<file path="src/rtl/moore_decodifica_saida.sv">
// Receive side of the Moore output bus: recovers the observed machine's state (A=0 .. J=9)
// from its 4-bit output code and checks that it advances only by hold or +1 (J wraps to A).
//
// Ports:
//   CLK          - system clock, rising edge
//   RST          - synchronous active-high reset
//   S            - Moore output code from the observed machine
//   S_VALID      - S is sampled only when this is 1
//   ESTADO       - recovered state code, registered
//   ESTADO_VALID - one-cycle pulse, ESTADO was updated from a legal code
//   COD_INVALIDO - one-cycle pulse, S held an illegal code
//   FORA_SEQ     - one-cycle pulse, legal code that is neither hold nor next state
//   SINCRONIZADO - level, checker holds a valid reference state
//   ERROS        - saturating count of COD_INVALIDO plus FORA_SEQ events
module moore_decodifica_saida #(
  parameter int unsigned ERR_W = 8
) (
  input  logic             CLK,
  input  logic             RST,
  input  logic [3:0]       S,
  input  logic             S_VALID,
  output logic [3:0]       ESTADO,
  output logic             ESTADO_VALID,
  output logic             COD_INVALIDO,
  output logic             FORA_SEQ,
  output logic             SINCRONIZADO,
  output logic [ERR_W-1:0] ERROS
);

  typedef enum logic [0:0] {StDessinc, StSinc} state_e;

  state_e           state_q, state_d;
  logic [3:0]       estado_q, estado_d;
  logic             estado_valid_q, estado_valid_d;
  logic             cod_invalido_q, cod_invalido_d;
  logic             fora_seq_q, fora_seq_d;
  logic [ERR_W-1:0] erros_q, erros_d;

  logic       dec_ok;
  logic [3:0] dec_val;
  logic [3:0] next_estado;
  logic       err_event;

  // Inverse of the Moore output table.
  always_comb begin
    dec_ok  = 1'b1;
    dec_val = 4'd0;
    unique case (S)
      4'd3:    dec_val = 4'd0;
      4'd4:    dec_val = 4'd1;
      4'd2:    dec_val = 4'd2;
      4'd1:    dec_val = 4'd3;
      4'd0:    dec_val = 4'd4;
      4'd9:    dec_val = 4'd5;
      4'd7:    dec_val = 4'd6;
      4'd6:    dec_val = 4'd7;
      4'd5:    dec_val = 4'd8;
      4'd15:   dec_val = 4'd9;
      default: dec_ok  = 1'b0;
    endcase
  end

  assign next_estado = (estado_q == 4'd9) ? 4'd0 : estado_q + 4'd1;

  always_comb begin
    state_d        = state_q;
    estado_d       = estado_q;
    estado_valid_d = 1'b0;
    cod_invalido_d = 1'b0;
    fora_seq_d     = 1'b0;
    erros_d        = erros_q;
    err_event      = 1'b0;

    if (S_VALID) begin
      if (!dec_ok) begin
        // Illegal code: keep last legal state but drop the reference.
        cod_invalido_d = 1'b1;
        err_event      = 1'b1;
        state_d        = StDessinc;
      end else begin
        estado_valid_d = 1'b1;
        estado_d       = dec_val;
        state_d        = StSinc;
        // Sequence check only applies when a reference exists; a jump re-references.
        if (state_q == StSinc && dec_val != estado_q && dec_val != next_estado) begin
          fora_seq_d = 1'b1;
          err_event  = 1'b1;
        end
      end
    end

    if (err_event && (erros_q != {ERR_W{1'b1}})) begin
      erros_d = erros_q + {{(ERR_W-1){1'b0}}, 1'b1};
    end
  end

  always_ff @(posedge CLK) begin
    if (RST) begin
      state_q        <= StDessinc;
      estado_q       <= 4'd0;
      estado_valid_q <= 1'b0;
      cod_invalido_q <= 1'b0;
      fora_seq_q     <= 1'b0;
      erros_q        <= '0;
    end else begin
      state_q        <= state_d;
      estado_q       <= estado_d;
      estado_valid_q <= estado_valid_d;
      cod_invalido_q <= cod_invalido_d;
      fora_seq_q     <= fora_seq_d;
      erros_q        <= erros_d;
    end
  end

  assign ESTADO       = estado_q;
  assign ESTADO_VALID = estado_valid_q;
  assign COD_INVALIDO = cod_invalido_q;
  assign FORA_SEQ     = fora_seq_q;
  assign SINCRONIZADO = (state_q == StSinc);
  assign ERROS        = erros_q;

endmodule

</file>
<file path="config.mk">
export PLATFORM = ihp-sg13g2
export DESIGN_NAME = moore_decodifica_saida
export DESIGN_NICKNAME = d
export VERILOG_FILES = /design/src/rtl/moore_decodifica_saida.sv
export SDC_FILE = /design/constraint.sdc
export NUM_CORES = 1
export LEC_CHECK = 0
export ABC_AREA = 1
export BUFFER_PORTS_ARGS = -buffer_cell sg13g2_buf_2
export CORE_MARGIN = 25
export CORE_UTILIZATION = 28
export DETAILED_ROUTE_END_ITERATION = 7
export GPL_TIMING_DRIVEN = 0
export PLACE_DENSITY = 0.47
export REMOVE_ABC_BUFFERS = 1
export SLEW_MARGIN = 20
export SYNTH_ARGS = -nofsm -noshare
export SYNTH_HDL_FRONTEND = slang
export SYNTH_SLANG_ARGS = --single-unit
</file>
<file path="constraint.sdc">
create_clock -name CLK -period 3.7 [get_ports CLK]
set_clock_uncertainty 0.2 [all_clocks]
set_input_delay 0.37 -clock CLK [delete_from_list [all_inputs] [get_ports CLK]]
set_output_delay 0.37 -clock CLK [all_outputs]
set_load 0.03 [all_outputs]
</file>
# Word level (Yosys, flattened, before mapping)
# Index checks and enable logic that the tools add are counted.
# Widths: inputs -> output; s select.
dict set report op_classes {
  n_reduce_logical 8
  n_mux 8
  n_bitwise 2
  addsub 2
  n_mul 0
  n_lt_le_gt_ge 0
  shift 0
  eq_ne 13
  div_mod_pow 0
}
# cell count
set op_table {}
lappend op_table {{$pmux 4 s9} 1}
lappend op_table {{$eq 4x3->1 const B} 4}
lappend op_table {{$eq 4x4->1 const B} 3}
lappend op_table {{$reduce_or 10->1} 1}
lappend op_table {{$add 8x1->8 const B} 1}
lappend op_table {{$eq 4x2->1 const B} 2}
lappend op_table {{$ne 4x4->1} 2}
lappend op_table {{$ne 8x8->1 const B} 1}
lappend op_table {{$mux 1} 6}
lappend op_table {{$add 4x1->4 const B} 1}
lappend op_table {{$eq 4x1->1 const B} 1}
lappend op_table {{$logic_not 4->1} 1}
lappend op_table {{$mux 4} 1}
lappend op_table {{$logic_and 1x1->1} 3}
lappend op_table {{$reduce_or 3->1} 1}
lappend op_table {{$not 1->1} 2}
lappend op_table {{$reduce_and 2->1} 1}
lappend op_table {{$reduce_or 2->1} 1}
dict set report totals {
  n_memories 0
  regBits 16
  ramBits 0
  inputBits 7
  wordCells 39
  out_inout_bits 16
  latchBits 0
  mem_bits_ro 0
}

# Longest topological paths before layout
# Gate-level depths: netlist of run 1.
dict set report logic_depth {
  ltp_word 9
  mapped_depth 16
  mapped_depth_nobuf 15
}

# Least setup slack after synthesis of run 1
# OpenSTA, ideal clock, no wires.
dict set report synth_timing {
  kind {input-to-reg}
  startpoint {input S[1]}
  endpoint {register erros_q[6] (netlist: ERROS[6])}
  path_buffers 1
  t_arrival_ps 1232
  slack_ps 2147
  required_ps 3379
  setup_time_ps 121
  cell_stages 14
  cell_sequence {buf_16 > nor2_2 > nand3_1 > nand2_2 > nand2_2 > nand2_2 > nand2_2 > nor2_2 > nor2b_2 > nand2_2 > nand2_2 > nand2_1 > nand2_2 > a21oi_2}
}
dict set report synth_between {
  elab_chain_cells 9
  word_cells_on_any_way 21
  cone_classes {eq/ne (11); mux (5); reduce/logical (5)}
}
# element line_no
set synth_rtl {}
lappend synth_rtl {{from (decl)} 20} ;# input logic [3:0] S,
lappend synth_rtl {{$eq 4x4->1 (tied with other cells)} 48} ;# unique case (S)
lappend synth_rtl {{$pmux 4 s9} 48}
lappend synth_rtl {{$ne 4x4->1} 85} ;# if (state_q == StSinc && dec_val != estado_q && dec_val != next_estado) begin
lappend synth_rtl {{$logic_and 1x1->1 (2 in series)} 85}
lappend synth_rtl {{$mux 1} 85}
lappend synth_rtl {{$mux 1 (*)} 75} ;# if (!dec_ok) begin
lappend synth_rtl {{$mux 1 (*)} 74} ;# if (S_VALID) begin
lappend synth_rtl {{$logic_and 1x1->1 (*)} 92} ;# if (err_event && (erros_q != {ERR_W{1'b1}})) begin
lappend synth_rtl {{to (signal assigned)} 111} ;# erros_q <= erros_d;
lappend synth_rtl {{to (decl)} 37} ;# logic [ERR_W-1:0] erros_q, erros_d;
# Every way passes the cells marked *; elsewhere a longest branch is shown, timed or not.
# A chain may end at the register's enable or synchronous reset.

# Worst setup path in the final report of run 1
dict set report layout_timing {
  startpoint {input S[3]}
  endpoint {register erros_q[4] (netlist: ERROS[4])}
}
# The elaborated chain is that of the path after synthesis.

==> impl_metrics.csv, run 1 <==
group,metric,value,unit
global_route,track_usage,0.0297,
final_layout,n_antenna_cell,0,
logic_synthesis,yosysWarnings,1,
setup_path,critPathTopFamily,"simple AND/OR/NAND/NOR gates",
clock_tree,ctsHtreeMaxLevel,2,
setup_path,cp_num_buf_inv,3,
die,die_h,136,um
die,die_w,136,um
setup_path,worst_r2r_startpoint,"ESTADO[0]$_SDFFE_PP0P_",
die,dieArea,0.0184,mm2
global_route,grt_max_degree,9,
setup_path,r2r_end,"ERROS[6]$_SDFFE_PP0P_",
timing,relSlewSlack,0.897,
final_layout,drive_gt1_frac,0.232,
route,drt_iter0_drc,33,
timing,fin_tns_setup,0,ns
setup_path,worst_r2r_path_depth,15,
global_route,first_global_vias,1038,
timing,fin_hold_ws,0.110,ns
final_layout,syn2layout_area_growth,15.9,%
logic_synthesis,ys_seq_area_frac,0.383,
timing,min_period_over_period,0.458,
global_route,antenna_found_initial,0,
timing,slew_violations,0,
setup_path,worstPathMaxFanout,8,
die,taps,0,
timing,rsz0062_at_grt,"no",
route,wl,3.73,mm
logic_synthesis,yosysTopAreaCellShare,0.383,
placement,dp_cells,198,
route,first_pass_iters,3,
timing,finalCriticalPeriod,1.70,ns
power,p_leak,295,nW
placement,place_congestion,0.498,
logic_synthesis,ys_top_cells_by_count,"nand2_1, inv_1, nand3_1",
route,metal3WireLength,1.66,mm
power,p_total,391,uW
clock_tree,clkSinkCount,16,
worst_hold_path,hold_path_end,"ERROS[4]$_SDFFE_PP0P_",
clock_tree,clk_pin_slew,0.04,ns
setup_path,crit_path_start_kind,"primary input",
worst_hold_path,min_path_cells,2,
worst_hold_path,hp-start,"ERROS[4]$_SDFFE_PP0P_",
job,drv_cap,0,
clock_tree,clock_path_buffers,2,
logic_synthesis,ys.flop_type,"dfrbpq_1",
logic_synthesis,synth-seq-cells,16,
timing,hold_viol,0,
timing,fmax,0.590,GHz
die,fp-row-count,22,
die,ios,23,
setup_path,endpoint_kind,"register",
route,via_per_inst,4.95,
logic_synthesis,synth_cell_types,23,
route,wire_per_inst,18.4,um
setup_path,max_stage_delay,0.18,ns
logic_synthesis,syn_area_per_cell,12.7,um2
outcome,status,"completed",
placement,hpwlAfterDp,3.12,mm
clock_tree,cts_tree,"done",
setup_path,path_common_cell,"nand2_1",
worst_hold_path,hp-class,"reg -> reg",
route,via_count,1004,
placement,port_buffers,22,
power,power_density,165,mW/mm2
clock_tree,cts_root_buf,"buf_4",
logic_synthesis,syn_inst,161,
logic_synthesis,yosys-top-cells-area,"dfrbpq_1, nand2_1, nand3_1",
timing,tightestPinTransition,0.257,ns
clock_tree,cts.repair.resized,0,
final_layout,final_nets,212,
route,wl_metal4,8,um
die,core,0.00707,mm2
setup_path,path_class,"in -> reg",
logic_synthesis,yosysTopAreaCell,"dfrbpq_1",
global_route,grt-ovfl-total,0,
final_layout,fin_cells,203,
clock_tree,cts_buffers,5,
route,final_antenna_net_count,0,
clock_tree,cts_hold_buf,0,
route,wl_metal2,2.05,mm
final_layout,final_core_util,0.336,
timing,drv_fanout,0,
setup_path,worstPathRequired,3.56,ns
global_route,grt_first_pass_wirelength,5.97,mm
setup_path,crit_chain,"buf_2 > inv_1 > nand3_1 > nand2_1 > nand2_1 > nand2_1 > nand2_1 > nand2_2 > nor2_2 > nor2b_2 > nand2_2 > nand2_2 > buf_1 > nand3_1 > a21oi_1",
setup_path,regToRegSetupSlack,2.02,ns
route,route.detailed.drc,0,
setup_path,cp_data_arrival_time,1.55,ns
power,peakVddDrop,1.28,mV
logic_synthesis,yosysMostFrequentCell,"nand2_1",
setup_path,slowest_stage,"buf_1",
clock_tree,clkLatencyLatePin,0.18,ns
die,start_util,0.290,
timing,setup_viol,0,
logic_synthesis,syn-cell-area,0.00205,mm2
clock_tree,post-cts-setup-buffers,0,
[cells in the final DEF, fill, tap and decap left out, drive strengths merged]
cell type  count
xnor2          4
tiehi         16
nor2b          5
nor2          16
a21oi         13
nand2b         2
nand4          1
inv           22
nand2         52
and2           1
nor3           1
nand3         19
dfrbpq        16
buf           29
xor2           1
o21ai          5
[per-layer routing]
metal	up-vias	share of wire	track usage
Metal5	-	0	0
Metal1	586	-	-
Metal2	412	0.55	0.0704
Metal3	6	0.45	0.0504
Metal4	0	0.0021	0
[tightest hold or removal path, cell delays in order, from the launching register on]
cell and delay [ns]:
dfrbpq_1 0.19, inv_1 0.03, a21oi_1 0.06
[final cells by class]
| type | instances | area, um2 |
|---|---|---|
| clock buffers | 5 | 72.6 |
| inverters | 22 | 127 |
| tie cells | 16 | 116 |
| repair buffers | 24 | 214 |
| fillers | 502 | 4690 |
| multi-input cells | 120 | 1060 |
| flip-flops and latches | 16 | 784 |
[how the worst max path moves through the flow]
| stage | cells after the start | slack, ns | end | from |
|---|---|---|---|---|
| 2_1_floorplan | 14 | 2.18 | ERROS[6]$_SDFFE_PP0P_ | S[0] |
| 3_3_place_gp | 13 | 1.93 | ERROS[6]$_SDFFE_PP0P_ | S[1] |
| 3_5_place_dp | 16 | 1.82 | ERROS[3]$_SDFFE_PP0P_ | S[3] |
| 4_1_cts | 16 | 2.01 | ERROS[3]$_SDFFE_PP0P_ | S[3] |
| 5_1_grt | 15 | 1.80 | ERROS[4]$_SDFFE_PP0P_ | S[3] |
| 6_report | 15 | 2.00 | ERROS[4]$_SDFFE_PP0P_ | S[3] |
[power by group]
part | internal [mW] | total, mW | switching (mW)
clock | 0.0494 | 0.0888 | 0.0391
sequential | 0.241 | 0.246 | 0.00429
combinational | 0.0193 | 0.0566 | 0.0372
total | 0.310 | 0.391 | 0.0807
[through the flow]
| step | cell area [um2] | worst slack (ns) |
|---|---|---|
| after detailed placement | 2300 | 1.82 |
| final | 2380 | 2.00 |
| after floorplan | 2090 | 2.18 |
| after global routing | 2380 | 1.80 |
| after CTS | 2380 | 2.01 |
| after global placement | 2290 | 1.93 |
[registers in the layout, indices dropped and copies added (netlist names)]
signal        cells
COD_INVALIDO      1
FORA_SEQ          1
SINCRONIZADO      1
ERROS             8
ESTADO_VALID      1
ESTADO            4
[cell families (layout without fill, tap and decap cells)]
group                     after synthesis  in the layout  synth area share
DFF                                    16             16             0.383
buffers and inverters                  24             51            0.0957
AOI/OAI and AO/OA                      18             18            0.0824
xor gates and xnor gates                5              5            0.0354
and+or+nand+nor                        97             97             0.400
other                                   1             16           0.00354
Power figures use the tool's default switching activity.
==> inputs of run 2 (changes only) <==
- PLACE_DENSITY: 0.47 -> 0.49
- clock period: 3.7 -> 1.5 ns (I/O delays scaled with it)
==> impl_metrics.csv, run 2 (same netlist as run 1, synthesis figures left out) <==
group,metric,value,unit
outcome,status,"completed",
final_layout,n_antenna_cell,0,
route,final_antenna_net_count,0,
die,taps,0,
global_route,antenna_found_initial,0,
power,p_leak,287,nW
final_layout,drive_gt1_frac,0.298,
setup_path,cp_data_arrival_time,1.33,ns
power,peakVddDrop,6.79,mV
route,via_count,1046,
die,die_h,136,um
global_route,grt_busiest_layer,"Metal2",
final_layout,syn2layout_area_growth,24.2,%
worst_hold_path,hp-class,"reg -> reg",
placement,port_buffers,22,
placement,dp_cells,198,
clock_tree,cts_root_buf,"buf_4",
placement,dpl-instance-area,0.00230,mm2
global_route,grt_max_degree,9,
timing,relSlewSlack,0.926,
setup_path,crit_path_start_kind,"register",
die,fp-row-count,22,
setup_path,endpoint_kind,"register",
die,die_w,136,um
clock_tree,clk_pin_slew,0.04,ns
final_layout,final_common_cell,"nand2_1",
route,drt_iter0_drc,45,
global_route,use_metal4,0,
global_route,grt-ovfl-total,0,
route,wl,3.82,mm
die,ios,23,
clock_tree,cts_tree,"done",
timing,slew_violations,0,
final_layout,layout_common_cells,"nand2_1, buf_2, inv_1",
timing,hold_viol,0,
timing,drv_fanout,0,
timing,finalCriticalPeriod,1.46,ns
clock_tree,clock_path_buffers,2,
die,dieArea,0.0184,mm2
final_layout,multi_input_area,0.00110,mm2
placement,place_congestion,0.514,
route,wire_per_inst,17.8,um
global_route,use_metal2,0.0729,
global_route,use_metal3,0.0543,
setup_path,path_class,"reg -> reg",
global_route,track_usage,0.0314,
clock_tree,clkLatencyLatePin,0.19,ns
timing,fin_hold_ws,0.118,ns
route,route.detailed.drc,0,
setup_path,worstPathRequired,1.37,ns
clock_tree,cts_buffers,5,
final_layout,fillers,498,
job,drv_cap,0,
timing,fmax,0.685,GHz
die,core,0.00707,mm2
timing,tightestPinTransition,0.185,ns
final_layout,final_core_util,0.360,
placement,hpwlAfterDp,3.10,mm
clock_tree,ctsHtreeMaxLevel,2,
global_route,first_global_vias,1105,
timing,rsz0062_at_grt,"yes",
global_route,grt_first_pass_wirelength,6.26,mm
timing,min_period_over_period,0.973,
final_layout,largest_register_ffs,8,
timing,setup_viol,0,
final_layout,fin_cells,215,
final_layout,fin_area,0.00254,mm2
final_layout,regArea,791,um2
route,first_pass_iters,4,
final_layout,final_nets,224,
route,via_per_inst,4.87,
clock_tree,clkSinkCount,16,
setup_path,worstPathMaxFanout,8,
power,power_density,391,mW/mm2
die,start_util,0.290,
run 2: cell count changes in the layout (fill, tap and decap cells not counted), sizes merged:
cell | previous run | this run
dlygate4sd3 | 0 | 2
buf | 29 | 39
run 2: critical path, stage by stage (launching register included):
cell and delay, ns:
dfrbpq_2 0.20, buf_2 0.08, xnor2_1 0.10, nand2b_1 0.09, nand2_1 0.05, nand2_1 0.05, nand2_2 0.06, nor2_2 0.06
nand2_2 0.06, nand2_2 0.05, nand2_2 0.07, buf_8 0.10, nand3_1 0.06, nand2_1 0.07, nor2_2 0.05
run 2: cell type report:
cell class | count | area share
clock buffer | 5 | 0.0285
inverter | 22 | 0.0499
multi-input combinational | 120 | 0.431
sequential | 16 | 0.311
tie | 16 | 0.0456
timing repair buffer | 36 | 0.134
run 2: layer usage:
layer	vias to the layer above	share of wire	wire length, um
Metal5	-	0	0
Metal4	0	0.0037	14
Metal3	4	0.45	1720
Metal2	430	0.55	2090
Metal1	612	-	-
run 2: where the power goes:
part           internal (mW)  switching [mW]  total (mW)
Clock                  0.122           0.103       0.226
Combinational         0.0625          0.0991       0.162
Sequential             0.597         0.00945       0.606
Total                  0.782           0.212       0.994
run 2: repair_timing:
item / CTS / global route
hold buffers: 2 / 0
setup buffers: 4 / 6
gates resized for setup: 6 / 11
gates cloned: 0 / 0
pin swaps: 2 / 4
endpoints found under the hold margin: 5 / 0
setup endpoints to repair: 7 / 7
run 2: metrics by stage:
step / setup WS (ns) / total power [mW] / TNS [ns]
4_1_cts: 0.00596 / 0.992 / 0
2_1_floorplan: 0.00833 / 0.706 / 0
3_5_place_dp: -0.181 / 0.752 / -1.09
3_3_place_gp: -0.0893 / 0.751 / -0.457
5_1_grt: -0.0758 / 1.05 / -0.452
6_report: 0.0411 / 0.994 / 0
run 2: final timing paths:
| kind | from | endpoint | slack, ns | depth (start not counted) |
|---|---|---|---|---|
| max reg2reg | ESTADO[0]$_SDFFE_PP0P_ | ERROS[3]$_SDFFE_PP0P_ | 0.04 | 14 |
| max | ESTADO[0]$_SDFFE_PP0P_ | ERROS[3]$_SDFFE_PP0P_ | 0.04 | 14 |
| min | ERROS[1]$_SDFFE_PP0P_ | ERROS[1]$_SDFFE_PP0P_ | 0.12 | 2 |
| min reg2reg | ERROS[1]$_SDFFE_PP0P_ | ERROS[1]$_SDFFE_PP0P_ | 0.12 | 2 |
